==> config.mk <==
export PLATFORM = ihp-sg13g2
export DESIGN_NAME = load_store_unit
export DESIGN_NICKNAME = d
export VERILOG_FILES = /design/src/rtl/lsu_pkg.sv /design/src/rtl/load_extend.sv /design/src/rtl/load_store_unit.sv
export SDC_FILE = /design/constraint.sdc
export NUM_CORES = 1
export LEC_CHECK = 0
export ABC_AREA = 1
export BUFFER_PORTS_ARGS = -buffer_cell sg13g2_buf_2
export CORE_MARGIN = 20
export CORE_UTILIZATION = 30
export CTS_BUF_LIST = sg13g2_buf_16
export CTS_CLUSTER_SIZE = 7
export DETAILED_ROUTE_END_ITERATION = 10
export SYNTH_ARGS = -nofsm -noshare
export SYNTH_HDL_FRONTEND = slang
export SYNTH_SLANG_ARGS = --single-unit
==> constraint.sdc <==
create_clock -name clk -period 3.39 [get_ports clk]
set_clock_uncertainty 0.05 [all_clocks]
set_input_delay 0.678 -clock clk [delete_from_list [all_inputs] [get_ports clk]]
set_output_delay 0.678 -clock clk [all_outputs]
set_load 0.02 [all_outputs]
==> src/rtl/lsu_pkg.sv <==
`default_nettype none
// ============================================================================
// Module      : lsu_pkg
// Description : Shared types and helpers for the byte-serial load/store unit.
// Revision    : 1.0 - initial release
// ============================================================================
package lsu_pkg;

    typedef enum logic [1:0] {
        BYTE = 2'd0,
        HALF = 2'd1,
        WORD = 2'd2
    } lsu_size_e;

    typedef enum logic [1:0] {
        IDLE = 2'd0,
        XFER = 2'd1,
        RESP = 2'd2
    } lsu_state_e;

    // Number of memory bytes touched by a request of the given size.
    // The illegal encoding maps to 1; it faults before any access.
    function automatic logic [2:0] size_to_bytes(input logic [1:0] size);
        logic [2:0] n;
        case (size)
            BYTE:    n = 3'd1;
            HALF:    n = 3'd2;
            WORD:    n = 3'd4;
            default: n = 3'd1;
        endcase
        return n;
    endfunction

endpackage
`default_nettype wire

==> src/rtl/load_extend.sv <==
`default_nettype none
// ============================================================================
// Module      : load_extend
// Description : Sign/zero extension of assembled little-endian load data.
// Revision    : 1.0 - initial release
// ============================================================================
module load_extend
    import lsu_pkg::*;
(
    input  logic [31:0] data_i,
    input  logic [1:0]  size_i,
    input  logic        unsigned_i,
    output logic [31:0] result_o
);

    // Extend from the top bit of the loaded width; words pass through.
    always_comb begin
        result_o = data_i;
        case (size_i)
            BYTE:    result_o = {{24{~unsigned_i & data_i[7]}},  data_i[7:0]};
            HALF:    result_o = {{16{~unsigned_i & data_i[15]}}, data_i[15:0]};
            default: result_o = data_i;
        endcase
    end

endmodule
`default_nettype wire

==> src/rtl/load_store_unit.sv <==
`default_nettype none
// ============================================================================
// Module      : load_store_unit
// Description : Byte-serial load/store unit for an 8-bit single-port memory.
//               One request per handshake, little-endian byte sequencing,
//               misaligned/out-of-range requests fault without any access.
// Revision    : 1.0 - initial release
// ============================================================================
module load_store_unit
    import lsu_pkg::*;
#(
    parameter int unsigned MEM_BYTES = 256
) (
    input  logic        clk,
    input  logic        rst,
    input  logic        req_valid_i,
    output logic        req_ready_o,
    input  logic        req_write_i,
    input  logic [1:0]  req_size_i,
    input  logic        req_unsigned_i,
    input  logic [31:0] req_addr_i,
    input  logic [31:0] req_wdata_i,
    output logic        resp_valid_o,
    input  logic        resp_ready_i,
    output logic [31:0] resp_rdata_o,
    output logic        resp_error_o,
    output logic [31:0] mem_address_o,
    output logic        mem_write_enable_o,
    output logic [7:0]  mem_write_data_o,
    input  logic [7:0]  mem_data_i
);

    lsu_state_e  state_q;
    logic [1:0]  size_q;
    logic        write_q;
    logic        unsigned_q;
    logic [31:0] wdata_q;
    logic [31:0] asm_q;
    logic [31:0] rdata_q;
    logic        error_q;
    logic [1:0]  k_q;
    logic [31:0] mem_addr_q;
    logic        mem_we_q;
    logic [7:0]  mem_wdata_q;

    logic [2:0]  w_n;
    logic [32:0] w_end;
    logic        w_fault;
    logic [1:0]  w_last_k;
    logic [1:0]  w_next_k;
    logic [7:0]  w_next_byte;
    logic [31:0] w_asm_next;
    logic [31:0] w_ext;

    // Fault check on the incoming request; the end address is formed in
    // 33 bits so a request near 2^32 cannot wrap back into range.
    always_comb begin
        w_n     = size_to_bytes(req_size_i);
        w_end   = {1'b0, req_addr_i} + 33'(w_n) - 33'd1;
        w_fault = (req_size_i == 2'd3)
               || ((req_size_i == HALF) && req_addr_i[0])
               || ((req_size_i == WORD) && (req_addr_i[1:0] != 2'b00))
               || (w_end >= 33'(MEM_BYTES));
    end

    // Byte sequencing helpers: last index, next store byte, and the load
    // word with the byte currently on the memory port merged into lane k.
    always_comb begin
        w_last_k    = 2'(size_to_bytes(size_q) - 3'd1);
        w_next_k    = k_q + 2'd1;
        w_next_byte = wdata_q[{w_next_k, 3'b000} +: 8];
        w_asm_next  = asm_q;
        w_asm_next[{k_q, 3'b000} +: 8] = mem_data_i;
    end

    load_extend u_load_extend (
        .data_i     (w_asm_next),
        .size_i     (size_q),
        .unsigned_i (unsigned_q),
        .result_o   (w_ext)
    );

    // Control FSM with registered memory-port and response outputs.
    // mem_addr_q doubles as base+k, so the base address needs no copy.
    always_ff @(posedge clk or posedge rst) begin
        if (rst) begin
            state_q     <= IDLE;
            size_q      <= 2'd0;
            write_q     <= 1'b0;
            unsigned_q  <= 1'b0;
            wdata_q     <= 32'd0;
            asm_q       <= 32'd0;
            rdata_q     <= 32'd0;
            error_q     <= 1'b0;
            k_q         <= 2'd0;
            mem_addr_q  <= 32'd0;
            mem_we_q    <= 1'b0;
            mem_wdata_q <= 8'd0;
        end else begin
            case (state_q)
                IDLE: begin
                    if (req_valid_i) begin
                        size_q     <= req_size_i;
                        write_q    <= req_write_i;
                        unsigned_q <= req_unsigned_i;
                        wdata_q    <= req_wdata_i;
                        asm_q      <= 32'd0;
                        rdata_q    <= 32'd0;
                        k_q        <= 2'd0;
                        if (w_fault) begin
                            error_q <= 1'b1;
                            state_q <= RESP;
                        end else begin
                            error_q    <= 1'b0;
                            mem_addr_q <= req_addr_i;
                            mem_we_q   <= req_write_i;
                            if (req_write_i) begin
                                mem_wdata_q <= req_wdata_i[7:0];
                            end
                            state_q <= XFER;
                        end
                    end
                end
                XFER: begin
                    if (!write_q) begin
                        asm_q <= w_asm_next;
                    end
                    if (k_q == w_last_k) begin
                        mem_we_q <= 1'b0;
                        k_q      <= 2'd0;
                        if (!write_q) begin
                            rdata_q <= w_ext;
                        end
                        state_q <= RESP;
                    end else begin
                        k_q        <= w_next_k;
                        mem_addr_q <= mem_addr_q + 32'd1;
                        if (write_q) begin
                            mem_wdata_q <= w_next_byte;
                        end
                    end
                end
                RESP: begin
                    if (resp_ready_i) begin
                        rdata_q <= 32'd0;
                        error_q <= 1'b0;
                        state_q <= IDLE;
                    end
                end
                default: state_q <= IDLE;
            endcase
        end
    end

    assign req_ready_o        = (state_q == IDLE);
    assign resp_valid_o       = (state_q == RESP);
    assign resp_rdata_o       = rdata_q;
    assign resp_error_o       = error_q;
    assign mem_address_o      = mem_addr_q;
    assign mem_write_enable_o = mem_we_q;
    assign mem_write_data_o   = mem_wdata_q;

endmodule
`default_nettype wire

-- Word-level counts from Yosys, hierarchy flattened
Index checks and enable logic that the tools add are counted.
- register bits after elaboration: 146
- bits in latches: 0
- RAM bits: 0
- bits in read-only memories: 0
- input port bits: 80
- logic and storage cells: 98
- memories: 0
- add/sub/neg operators: 6
- $mul: 0
- div/mod/pow operators: 0
- magnitude comparators: 1
- equality and inequality tests: 16
- shifts and indexed selects: 3
- multiplexer cells: 37
- bitwise gates (word level): 3
- reduce and logical (&&, ||, !) cells: 20
- operators by type and width (cell ; count):
    $mux W32 ; 8
    $pmux W32 S2 ; 3
    $pmux W32 S3 ; 1
    $mux W8 ; 5
    $add A32 B3 Y33 ; 1
    $ge A33 B9 Y1 const B ; 1
    $sub A33 B1 Y33 const B ; 1
    $add A32 B1 Y32 const B ; 1
    $bwmux W32 ; 1
    $shift A8 B7 Y32 const A ; 1
    $shiftx A32 B6 Y8 ; 1
    $shiftx A8 B7 Y32 ; 1
    $pmux W8 S2 ; 1
    $mux W2 ; 6
    $ne A2 B2 Y1 const B ; 6
    $reduce_and A3 Y1 ; 3
    $eq A2 B2 Y1 const B ; 4
    $pmux W2 S2 ; 2
    $reduce_and A4 Y1 ; 2
    $neg A5 Y7 ; 1
    $eq A2 B1 Y1 const B ; 3
    $mux W1 ; 6
    $pmux W2 S3 ; 1
    $pmux W3 S2 ; 1
    other kinds (15) ; 25

-- Longest topological paths before layout
Gate-level depths: netlist (run 1).
- word-level depth: 9
- gate-level depth with buffers: 26
- depth with buffers taken out: 25

-- By module
From an unflattened synthesis (run 1), not the netlist that was laid out.
- cell total of the unflattened synthesis: 1131
- area, all modules: 15586.7 µm²
- modules (own cells, without submodules) (module ; instances ; cells each ; area an instance (µm²) ; seq. area each (µm²)):
    load_store_unit ; 1 ; 1063 ; 15044.2 ; 7152.4
    load_extend ; 1 ; 68 ; 542.5 ; 0.0

-- Least setup slack after synthesis (run 1)
Ideal clock, no wire load.
- path kind: input-to-reg
- from: input port req_addr_i[1]
- to: register mem_wdata_q[0] (netlist: mem_write_data_o[0])
- setup time: 0.130 ns
- arrival time: 2.434 ns
- data required time: 3.210 ns
- path slack: 0.776 ns
- stages on the path: 26
- cell sequence: inv_1 > o21ai_1 > nand2_1 > nor2_1 > nand2b_1 > nand2_1 > nand2_1 > nand2_1 > nand2_1 > nand2_1 > nand2_1 > nand2_1 > nand2_1 > nand2_1 > nor2_1 > nor2_1 > nand3_1 > nor3_1 > nand3_1 > nand2_1 > nand2_1 > nor2b_1 > buf_1 > buf_1 > nand2_1 > o21ai_1
- word-level cells in the longest chain between the ends: 6
- elaborated cells between the ends (all ways): 9
- ends and longest elaborated chain (element ; line ; RTL):
    start: declaration ; load_store_unit.sv:21 ; input logic [31:0] req_addr_i,
    $add A32 B3 Y33 or $reduce_bool A2 Y1 (tied branches) ; load_store_unit.sv:59, load_store_unit.sv:62 ;
    $sub A33 B1 Y33 or $logic_and A1 B1 Y1 (tied branches) ; load_store_unit.sv:59, load_store_unit.sv:62 ;
    $ge A33 B9 Y1 or $logic_or A1 B1 Y1 (tied branches) ; load_store_unit.sv:63, load_store_unit.sv:62 ;
    $logic_or A1 B1 Y1 * ; load_store_unit.sv:63 ; || (w_end >= 33'(MEM_BYTES));
    $ne A2 B2 Y1 (no source line) * ; n/a ;
    $reduce_and A6 Y1 (no source line) * ; n/a ;
    end signal: assignment ; load_store_unit.sv:118 ; mem_wdata_q <= req_wdata_i[7:0];
    end signal: assignment ; load_store_unit.sv:139 ; mem_wdata_q <= w_next_byte;
    end: declaration ; load_store_unit.sv:44 ; logic [7:0] mem_wdata_q;
Mark *: on every way between the ends. The rest lies on a longest branch, timed or not.
A chain may end at the register's enable or synchronous reset.

-- Final worst setup path (run 1)
- from: register mem_addr_q[0] (netlist: mem_address_o[0])
- to: register mem_addr_q[28] (netlist: mem_address_o[28])
- word-level cells in the longest chain between the ends: 3
- ends and longest elaborated chain (element ; line ; RTL):
    start: declaration ; load_store_unit.sv:42 ; logic [31:0] mem_addr_q;
    start signal: assignment ; load_store_unit.sv:115 ; mem_addr_q <= req_addr_i;
    start signal: assignment ; load_store_unit.sv:137 ; mem_addr_q <= mem_addr_q + 32'd1;
    $add A32 B1 Y32 ; load_store_unit.sv:137 ;
    $mux W32 ; load_store_unit.sv:128 ; if (k_q == w_last_k) begin
    $pmux W32 S2 ; load_store_unit.sv:100 ; case (state_q)
No other way between the ends. The select of a mux whose other input is x is not followed.

==> metrics.txt, run 1 <==
hold_sp wdata_q[1]; Largest stage delay, worst path 0.31 ns; Worst Path Buf+Inv 0; detailed placement HPWL 28290 um; Metal2 Track Usage GR 16.60%; Reg clk slew, reported paths 0.02 ns; fmax 347.3 MHz; die width 265.4 um; Crit path max-delay family simple AND/OR/NAND/NOR gates; final wirelength 35120 um; Tot GR Track Use 6.610%; FP Rows 58; Worst-Skew Late Latency 0.30 ns; reg2reg start mem_address_o[0]; Die ar. 70450 sq um; Yosys top cell area share 46.92%; grt total ovfl 0; max-fanout violation count 1; Yosys top cell by area dfrbpq_1; Tapcell Cnt 0; largest family of logic cells by synthesized area simple AND/OR/NAND/NOR gates; DR vias/cell 5.830; post-route cell area 19190 sq um; clock tree from TritonCTS built; Initial Util 30.89%; power density of the placed cells 449.8 nW/um^2; # DRC 0; Antenna diodes 0; #FFs+latches synth 146; syn_nets 1126; CP required 3.50 ns; first-iteration detailed-routing DRC count 329; GRT Max-Usage Layer Metal2; leading cell types in the layout, fill and taps excluded buf_2 (157), nand2_1 (148), dfrbpq_1 (146); outcome finished, violations left; I/O Pins 156; crit end category register; final net count 1371; minimum hold slack 0.2379 ns; post-route setup TNS 0 ns; complex-gate fraction of the synthesized area 17.43%; RSZ-0062 raised after global routing no; WL/cell 26.95 um; Buffers on Ports 155; mux cell area share after synthesis 6.784%; xor and xnor area share after synthesis 3.714%; pin slew with the least headroom to its limit 0.4843 ns; synth top area cells dfrbpq_1 (47%), o21ai_1 (8.0%), nand2_1 (7.0%); GR Util Metal3 10.46%; worst vdd ir 6.902 mV; critical path peak fanout 6; Data arrival, critical path 2.99 ns; worst min path class reg -> reg; post-synth cell types 26; Post-Syn Instances 1046; CTS Root Cell buf_16; CTS Sinks 146; simple-gate portion of the synthesized area 17.73%; CTS HTree Levels 5; P_leak 2009 nW; Longest Clk Path Bufs 3; warnings from Yosys 1; min cycle time layout 2.879 ns; area delta synth->final 25.89%; crit path launch type register; hold buffer count at cts 0; Crit Path Class reg -> reg; drt first pass iters 4; initial antenna violation count 0; Inserted Clock Buffers 49; Core Footprint 49360 sq um; Chip Height 265.4 um; R2R setup slack 0.51 ns; post-route ant nets 0; violated checks max-fanout violations; vias in the first global route 7993; routability congestion estimate 0.5271; first-pass GRT wire length 53990 um; register area share after synthesis 46.92%; layout cell share with drive strength beyond 1 16.96%; Fill cells 3115; Slew Viols, Final 0; crit share post-route 84.93%; grt Metal4 use 0%; final setup violation count 0; DR vias 7597; Post-Syn Area 15240 sq um; Final Hold Fails 0; pin count of the biggest net entering global routing 17; most common cell after layout, fill and taps aside buf_2; Post-DP Area 16890 sq um; critical path startpoint mem_address_o[0]; CP cell instances nand3_1 > nor3_2 > nand4_1 > nor3_2 > nand4_1 > nor3_2 > nand4_1 > nor3_2 > nand4_1 > nor2_2 > nand2_2 > nor2b_2 > nand3_1 > o21ai_1 > nand2_2 > nand2_2; total power 8.632 mW; Slew headroom 80.69%; max-cap violations 0; Crit-path slowest cell nand4_1; syn avg cell area 14.57 sq um
layer usage:
layer   wire length (um)  vias to the layer above  share of wire [%]
Metal4               754                        0                2.1
Metal3             15230                       99                 43
Metal5                 0                        -                  0
Metal1                 -                     4065                  -
Metal2             19130                     3433                 54
power by group:
group          internal (mW)  total (mW)  switching (mW)
Combinational          0.896        2.17            1.27
Clock                   2.10        2.85           0.743
Sequential              3.32        3.62           0.297
Total                   6.32        8.63            2.31
worst reg2reg max path: cells and delay by family (launching register included):
family             cells  stage delay (ns)
and+or+nand+nor       15             2.41
DFF                    1             0.24
AOI/OAI and AO/OA      1             0.07
cell usage after synthesis, drive strengths merged:
master,number
and2,1
o21ai,134
xnor2,21
nor2,115
a21o,17
nand2,151
inv,123
nand4,7
nand3,36
a22oi,21
xor2,18
nor2b,6
dfrbpq,146
a21oi,110
mux2,57
buf,56
nand2b,15
nand3b,1
nor3,11
layout make-up:
type                    instances  area, sq um  share of cell area (%)
flip-flops and latches        146         7152                   37.27
clock buffers                  49         2223                   11.58
multi-input cells             721         6965                   36.30
clock inverters                14        76.20                  0.3971
inverters                     123        675.0                   3.517
repair buffers                250         2099                   10.94
per-stage QoR:
stage | setup slack, ns | util (%) | cells
3_5_place_dp | 0.1912 | 34.22 | 1240
2_1_floorplan | 0.7756 | - | 1046
4_1_cts | 0.4782 | 38.88 | 1303
5_1_grt | 0.08449 | 38.88 | 1303
6_report | 0.5110 | 38.88 | 1303
3_3_place_gp | 0.2692 | 34.22 | 1240
cells by family (layout without fill, tap and decap cells):
kind of cell,Yosys count,in the layout
multiplexers,57,57
AND/OR/NAND/NOR,343,343
flip-flops,146,146
XOR/XNOR,39,39
buffers and inverters,179,436
AO/OA/AOI/OAI,282,282
path summary, 6_finish.rpt:
path / endpoint / cells past startpoint
min in group asynchronous: mem_address_o[4] / 2
setup reg to reg: mem_address_o[28] / 16
setup / recovery: mem_address_o[28] / 16
hold reg to reg: wdata_q[1] / 2
hold / removal: wdata_q[1] / 2
max in group asynchronous: size_q[1] / 6
registers in the layout, summed over array words and instances (netlist names):
name and count:
asm_q 32, mem_write_enable_o 1, resp_error_o 1, write_q 1, wdata_q 32, state_q 2
mem_address_o 32, mem_write_data_o 8, resp_rdata_o 32, unsigned_q 1, k_q 2, size_q 2
repair_timing:
| item | CTS | global route |
|---|---|---|
| endpoints found under the hold margin | 0 | 0 |
| gates resized for setup | 0 | 1 |
| endpoints found under the setup margin | 0 | 1 |
| setup buffers | 0 | 0 |
Note: power is estimated with default switching activity, not from simulation.
==> inputs of run 2 (changes only) <==
--- a/config.mk
+++ b/config.mk
@@ -5,7 +5,7 @@
 export SDC_FILE = /design/constraint.sdc
 export NUM_CORES = 1
 export LEC_CHECK = 0
-export ABC_AREA = 1
+export ABC_AREA = 0
 export BUFFER_PORTS_ARGS = -buffer_cell sg13g2_buf_2
 export CORE_MARGIN = 20
 export CORE_UTILIZATION = 30
==> constraint.sdc (replaced) <==
create_clock -name clk -period 2.6 [get_ports clk]
set_clock_uncertainty 0.05 [all_clocks]
set_input_delay 0.52 -clock clk [delete_from_list [all_inputs] [get_ports clk]]
set_output_delay 0.52 -clock clk [all_outputs]
set_load 0.02 [all_outputs]
==> metrics.txt, run 2 <==
violated checks max-fanout violations; hold_sp resp_rdata_o[29]; #FFs+latches synth 146 (unchanged); total power 7.707 mW (-11%); Worst-Skew Late Latency 0.30 ns (about the same); P_leak 2094 nW (+4.2%); leading cell types in the layout, fill and taps excluded buf_2 (160), dfrbpq_1 (146), buf_1 (118); cells on worst reg2reg path 8 (-8); Initial Util 30.70% (-0.19 points); Largest stage delay, worst path 0.26 ns (-0.05 ns); Slew headroom 74.40% (-6.3 points); DR vias 7647 (+0.66%); max-fanout violation count 1 (unchanged); commonest cells in the netlist dfrbpq_1 (146), o21ai_1 (99), mux2_1 (95), nand2_1 (94), buf_1 (65); Worst Path Buf+Inv 3 (+3); Metal3 wire length 17250 um (+13%); die width 267.9 um (+0.92%); Crit-path slowest cell a221oi_1; Inserted Clock Buffers 49 (unchanged); Tapcell Cnt 0 (unchanged); WL/cell 32.57 um (+21%); Clk pwr share 48.4% (+15 points); count leader, synth dfrbpq_1; CP required 2.70 ns (-0.80 ns); syn_nets 1022 (-9.2%); syn avg cell area 16.54 sq um (+13%); power density of the placed cells 396.0 nW/um^2 (-12%); post-route setup slack 0.2017 ns (-0.3093 ns); Main synth FF type dfrbpq_1; reg2reg start mem_address_o[1]; Yosys top cell by area dfrbpq_1; clock tree from TritonCTS built; fmax 417.0 MHz; Data arrival, critical path 2.50 ns (-0.49 ns); Antenna diodes 0 (unchanged); CTS Root Cell buf_16; area delta synth->final 24.95%; Die ar. 71750 sq um (+1.9%); reg2reg end mem_address_o[31]; layout cell share with drive strength beyond 1 18.44% (+1.5 points); worst vdd ir 3.891 mV (-44%); DR vias/cell 6.410 (+9.9%); Longest Clk Path Bufs 3 (unchanged); Post-Syn Area 15580 sq um (+2.2%); WL Metal4 759 um (+0.66%); crit end category register; first-pass GRT wire length 59380 um (+10%); drt first pass iters 4 (unchanged); detailed placement HPWL 30550 um (+8.0%); critical path peak fanout 8 (+2); switching part of the total 18.19% (-8.6 points); routability congestion estimate 0.5426 (+2.9%); R2R setup slack 0.41 ns (-0.10 ns); Tot GR Track Use 7.092% (+0.48 points); post-synth cell types 32 (+23%); Buffers on Ports 155 (unchanged); CTS resizes 0 (unchanged); hold buffer count at cts 0 (unchanged); I/O Pins 156 (unchanged); Switch Pwr 1.402 mW (-39%); Core Footprint 50740 sq um (+2.8%); outcome finished, violations left; Reg clk slew, reported paths 0.02 ns (about the same); # DRC 0 (unchanged); Metal2 WL 20840 um (+8.9%); final net count 1261 (-8.0%); max-cap violations 0 (unchanged); dpl ws -0.07801 ns (-0.2692 ns); most used cell, CP nand4_1; CP cell instances buf_2 > nand4_1 > buf_4 > or3_1 > o21ai_1 > nand4_1 > a221oi_1 > and4_1 > nand4_1 > a221oi_1 > buf_8 > mux2_1; RSZ-0062 raised after global routing no; worst min path class reg -> reg; Chip Height 267.9 um (+0.92%); Crit Path Class in -> reg; post-route ant nets 0 (unchanged); synth top area cells dfrbpq_1 (46%), mux2_1 (11%), o21ai_1 (5.8%); first-iteration detailed-routing DRC count 423 (+29%); vias in the first global route 8135 (+1.8%); crit share post-route 92.24%; Yosys top cell area share 45.92% (-1.0 points); Slew Viols, Final 0 (unchanged); grt total ovfl 0 (unchanged); CTS HTree Levels 5 (unchanged); postcts setup bufs 0 (unchanged); final setup violation count 0 (unchanged); initial antenna violation count 0 (unchanged); sequential cell fraction of total power 43.6% (+1.7 points); P_int 6.303 mW (-0.25%); register area share after synthesis 45.92% (-1.0 points); Worst Hold Path Cells 2 (unchanged); top sig layer Metal5; Final Hold Fails 0 (unchanged); Combinational Power Share 8.0% (-17 points); Post-Syn Instances 942 (-9.9%); worst min-delay path endpoint resp_rdata_o[29]; FP Rows 59 (+1.7%); most common cell after layout, fill and taps aside buf_2; warnings from Yosys 1 (unchanged); final wirelength 38860 um (+11%); min cycle time layout 2.398 ns; Crit path max-delay family simple AND/OR/NAND/NOR gates; pin count of the biggest net entering global routing 17 (unchanged); CTS Sinks 146 (unchanged); pin slew with the least headroom to its limit 0.6418 ns (+0.1575 ns); crit path launch type input port
run 2: cell count changes after synthesis, moves of 17 or more:
cell,previous run,this run
inv_1,121,41
nor2_1,114,38
nand2_1,148,94
a21oi_1,110,58
mux2_1,57,95
o21ai_1,134,99
buf_2,1,19
nor3_1,6,24
and2_1,1,18
xnor2_1,21,4
run 2: cell families (layout without fill, tap and decap cells):
family	Yosys count	after routing	synth area share, %
buf+inv	136	387	6.768
xor+xnor	7	7	0.6523
mux	103	103	13.02
compound gates	219	219	13.96
flops	146	146	45.92
simple gates	331	331	19.68
run 2: worst max-delay path by stage:
| stage | startpoint | to | slack [ns] | cells past startpoint |
|---|---|---|---|---|
| finish | req_addr_i[3] | mem_write_data_o[7] | 0.20 | 12 |
| global route | req_addr_i[2] | mem_write_data_o[7] | 0.04 | 13 |
| CTS | req_addr_i[3] | mem_write_data_o[7] | 0.21 | 12 |
| detailed placement | req_addr_i[3] | mem_write_data_o[7] | -0.08 | 12 |
| global placement | req_addr_i[2] | mem_write_data_o[2] | -0.03 | 13 |
| floorplan | req_addr_i[24] | mem_write_data_o[0] | 0.25 | 13 |
run 2: power by group through the flow:
stage                     Sequential (mW)  Combinational (mW)  Clock [mW]
after floorplan                      3.38               0.375           0
after global placement               3.38               0.604           0
after detailed placement             3.38               0.615           0
after CTS                            3.36               0.616        3.76
after global routing                 3.38               0.668        3.88
final                                3.36               0.615        3.73
run 2: per-layer routing:
layer | GRT usage (%) | up-vias
Metal1 | - | 3971
Metal2 | 17.60 | 3522
Metal3 | 11.41 | 152
Metal4 | 0 | 2
Metal5 | 0 | -
run 2: through the flow:
step           utilization, %  cells  cell area [sq um]  hold slack, ns  setup TNS [ns]
5_1_grt                 38.36   1193              19460          0.2460               0
3_5_place_dp            33.83   1130              17160          0.2255         -0.5943
6_report                38.36   1193              19460          0.2275               0
2_1_floorplan               -    942              15580          0.2123               0
3_3_place_gp            33.83   1130              17160          0.2207         -0.1949
4_1_cts                 38.36   1193              19460          0.2312               0
run 2: cell type report:
type                       count  area (sq um)
fill                        3150         31280
inverter                      41         225.0
sequential                   146          7152
clock inverter                14         76.20
clock buffer                  49          2223
multi-input combinational    660          7370
timing repair buffer         283          2417
run 2: worst min-delay path, delay by kind of cell (launching register included):
kind               cells  cell delay (ns)
AOI/OAI and AO/OA      1             0.04
DFF                    1             0.17
and+or+nand+nor        1             0.04
==> inputs of run 3 (changes only) <==
==> constraint.sdc (replaced) <==
create_clock -name clk -period 2.6 [get_ports clk]
set_clock_uncertainty 0.05 [all_clocks]
set_input_delay 0 -clock clk [delete_from_list [all_inputs] [get_ports clk]]
set_output_delay 0 -clock clk [all_outputs]
set_load 0.02 [all_outputs]
==> metrics.txt, run 3 (same netlist as run 2, synthesis figures left out) <==
crit share post-route 95.92% (+3.7 points); total power 7.754 mW (+0.60%); Largest stage delay, worst path 0.39 ns (+0.13 ns); Clk pwr share 48.2% (-0.2 points); worst min-delay path endpoint mem_address_o[7]; Inst Count DP 1107 (-2.0%); Core Footprint 50740 sq um (unchanged); critical path peak fanout 8 (unchanged); P_leak 2063 nW (-1.5%); most common cell after layout, fill and taps aside buf_2; Slew Viols, Final 0 (unchanged); first-pass GRT wire length 58950 um (-0.72%); drt first pass iters 4 (unchanged); post-route setup TNS 0 ns (unchanged); initial antenna violation count 0 (unchanged); post-route ant nets 0 (unchanged); Tot GR Track Use 7.058% (-0.034 points); sequential cell fraction of total power 43.3% (-0.3 points); final wirelength 39430 um (+1.5%); dpl ws 0.2513 ns (+0.3293 ns); Tapcell Cnt 0 (unchanged); crit end category register; worst min path class in -> reg; Final Hold Fails 0 (unchanged); Worst-Skew Late Latency 0.28 ns (-0.02 ns); Slew headroom 74.63% (+0.23 points); worst vdd ir 5.353 mV (+38%); P_int 6.348 mW (+0.71%); Die ar. 71750 sq um (unchanged); Chip Height 267.9 um (unchanged); grt total ovfl 0 (unchanged); # DRC 0 (unchanged); Initial Util 30.70% (unchanged); Data arrival, critical path 2.61 ns (+0.11 ns); violated checks max-fanout violations; pin count of the biggest net entering global routing 17 (unchanged); max-fanout violation count 1 (unchanged); final setup violation count 0 (unchanged); minimum hold slack 0.02086 ns (-0.2067 ns); Combinational Power Share 8.6% (+0.6 points); CTS Root Cell buf_16; pin slew with the least headroom to its limit 0.6361 ns (-0.005708 ns); first-iteration detailed-routing DRC count 432 (+2.1%); final net count 1308 (+3.7%); Antenna diodes 0 (unchanged); reg2reg end mem_address_o[23]; area delta synth->final 30.16%; crit path launch type input port; Inserted Clock Buffers 49 (unchanged); CP cell instances dlygate4sd3_1 > buf_2 > nand4_1 > buf_2 > or3_2 > o21ai_1 > nand4_1 > a221oi_1 > and4_1 > nand4_1 > nand2_2 > buf_2 > a22oi_1 > dlygate4sd3_1; DR vias/cell 6.428 (+0.29%); cells on worst reg2reg path 9 (+1); Layout Utilization 39.96% (+1.6 points); min cycle time layout 2.494 ns (+0.09551 ns); reg2reg start mem_address_o[0]; Fill cells 3073 (-2.4%); hold_sp req_addr_i[7]; Reg clk slew, reported paths 0.02 ns (about the same); Crit Path Class in -> reg; Post-DP Area 16920 sq um (-1.4%); post-route cell area 20270 sq um (+4.2%); power density of the placed cells 382.5 nW/um^2 (-3.4%); clock tree from TritonCTS built; switching part of the total 18.11% (-0.083 points); leading cell types in the layout, fill and taps excluded buf_2 (158), dfrbpq_1 (146), buf_1 (112); FP Rows 59 (unchanged); Worst Path Buf+Inv 5 (+2); Crit-path slowest cell dlygate4sd3_1; CTS HTree Levels 5 (unchanged); Worst Hold Path Cells 5 (+3); DR vias 7971 (+4.2%); WL/cell 31.80 um (-2.4%); detailed placement HPWL 29690 um (-2.8%); outcome finished, violations left; I/O Pins 156 (unchanged); CP required 2.71 ns (about the same); Buffers on Ports 155 (unchanged); die width 267.9 um (unchanged); routability congestion estimate 0.5407 (-0.35%); layout cell share with drive strength beyond 1 17.26% (-1.2 points); post-route non-filler standard cell count 1240 (+3.9%); Switch Pwr 1.404 mW (+0.15%); post-route setup slack 0.1062 ns (-0.09551 ns); vias in the first global route 8248 (+1.4%); fmax 401.0 MHz (-3.8%); max-cap violations 0 (unchanged); R2R setup slack 0.30 ns (-0.11 ns); Longest Clk Path Bufs 3 (unchanged); Crit path max-delay family buffers and inverters; CTS Sinks 146 (unchanged)
run 3: tightest hold or removal path, delay by kind of cell:
family                 cells  cell delay (ns)
buffers and inverters      1             0.09
and+or+nand+nor            2             0.11
AOI/OAI and AO/OA          2             0.11
run 3: layout make-up:
class | instances | area, sq um | share of cell area, %
clock buffer | 49 | 2223 | 10.96
clock inverter | 14 | 76.20 | 0.3759
inverter | 41 | 225.0 | 1.110
multi-input combinational | 660 | 7372 | 36.36
sequential | 146 | 7152 | 35.28
timing repair buffer | 330 | 3226 | 15.91
run 3: worst max path at each step:
stage / slack (ns) / startpoint / depth (start not counted) / end
2_1_floorplan: 0.62 / mem_address_o[0] / 13 / mem_address_o[24]
3_3_place_gp: 0.28 / req_addr_i[2] / 11 / mem_write_data_o[1]
3_5_place_dp: 0.25 / req_addr_i[2] / 11 / mem_write_data_o[7]
4_1_cts: 0.08 / req_addr_i[2] / 13 / mem_address_o[11]
5_1_grt: -0.01 / req_addr_i[11] / 15 / mem_address_o[11]
6_report: 0.11 / req_addr_i[5] / 14 / mem_address_o[11]
run 3: power by group through the flow:
stage          Clock [mW]  Sequential (mW)  Combinational [mW]
5_1_grt              3.87             3.38               0.718
3_3_place_gp            0             3.37               0.593
2_1_floorplan           0             3.38               0.375
4_1_cts              3.76             3.36               0.660
3_5_place_dp            0             3.38               0.599
6_report             3.73             3.36               0.664
run 3: timing repair:
item,4_1_cts,5_1_grt
endpoints found under the setup margin,0,10
hold endpoints to repair,74,0
gates resized for setup,0,2
setup buffers,0,10
hold buffers,60,0
run 3: metal layers:
metal	vias up	global-route usage (%)	wire (um)
Metal1	4055	-	-
Metal2	3775	17.35	20760
Metal3	141	11.40	17800
Metal4	0	0.1016	874
Metal5	-	0	0
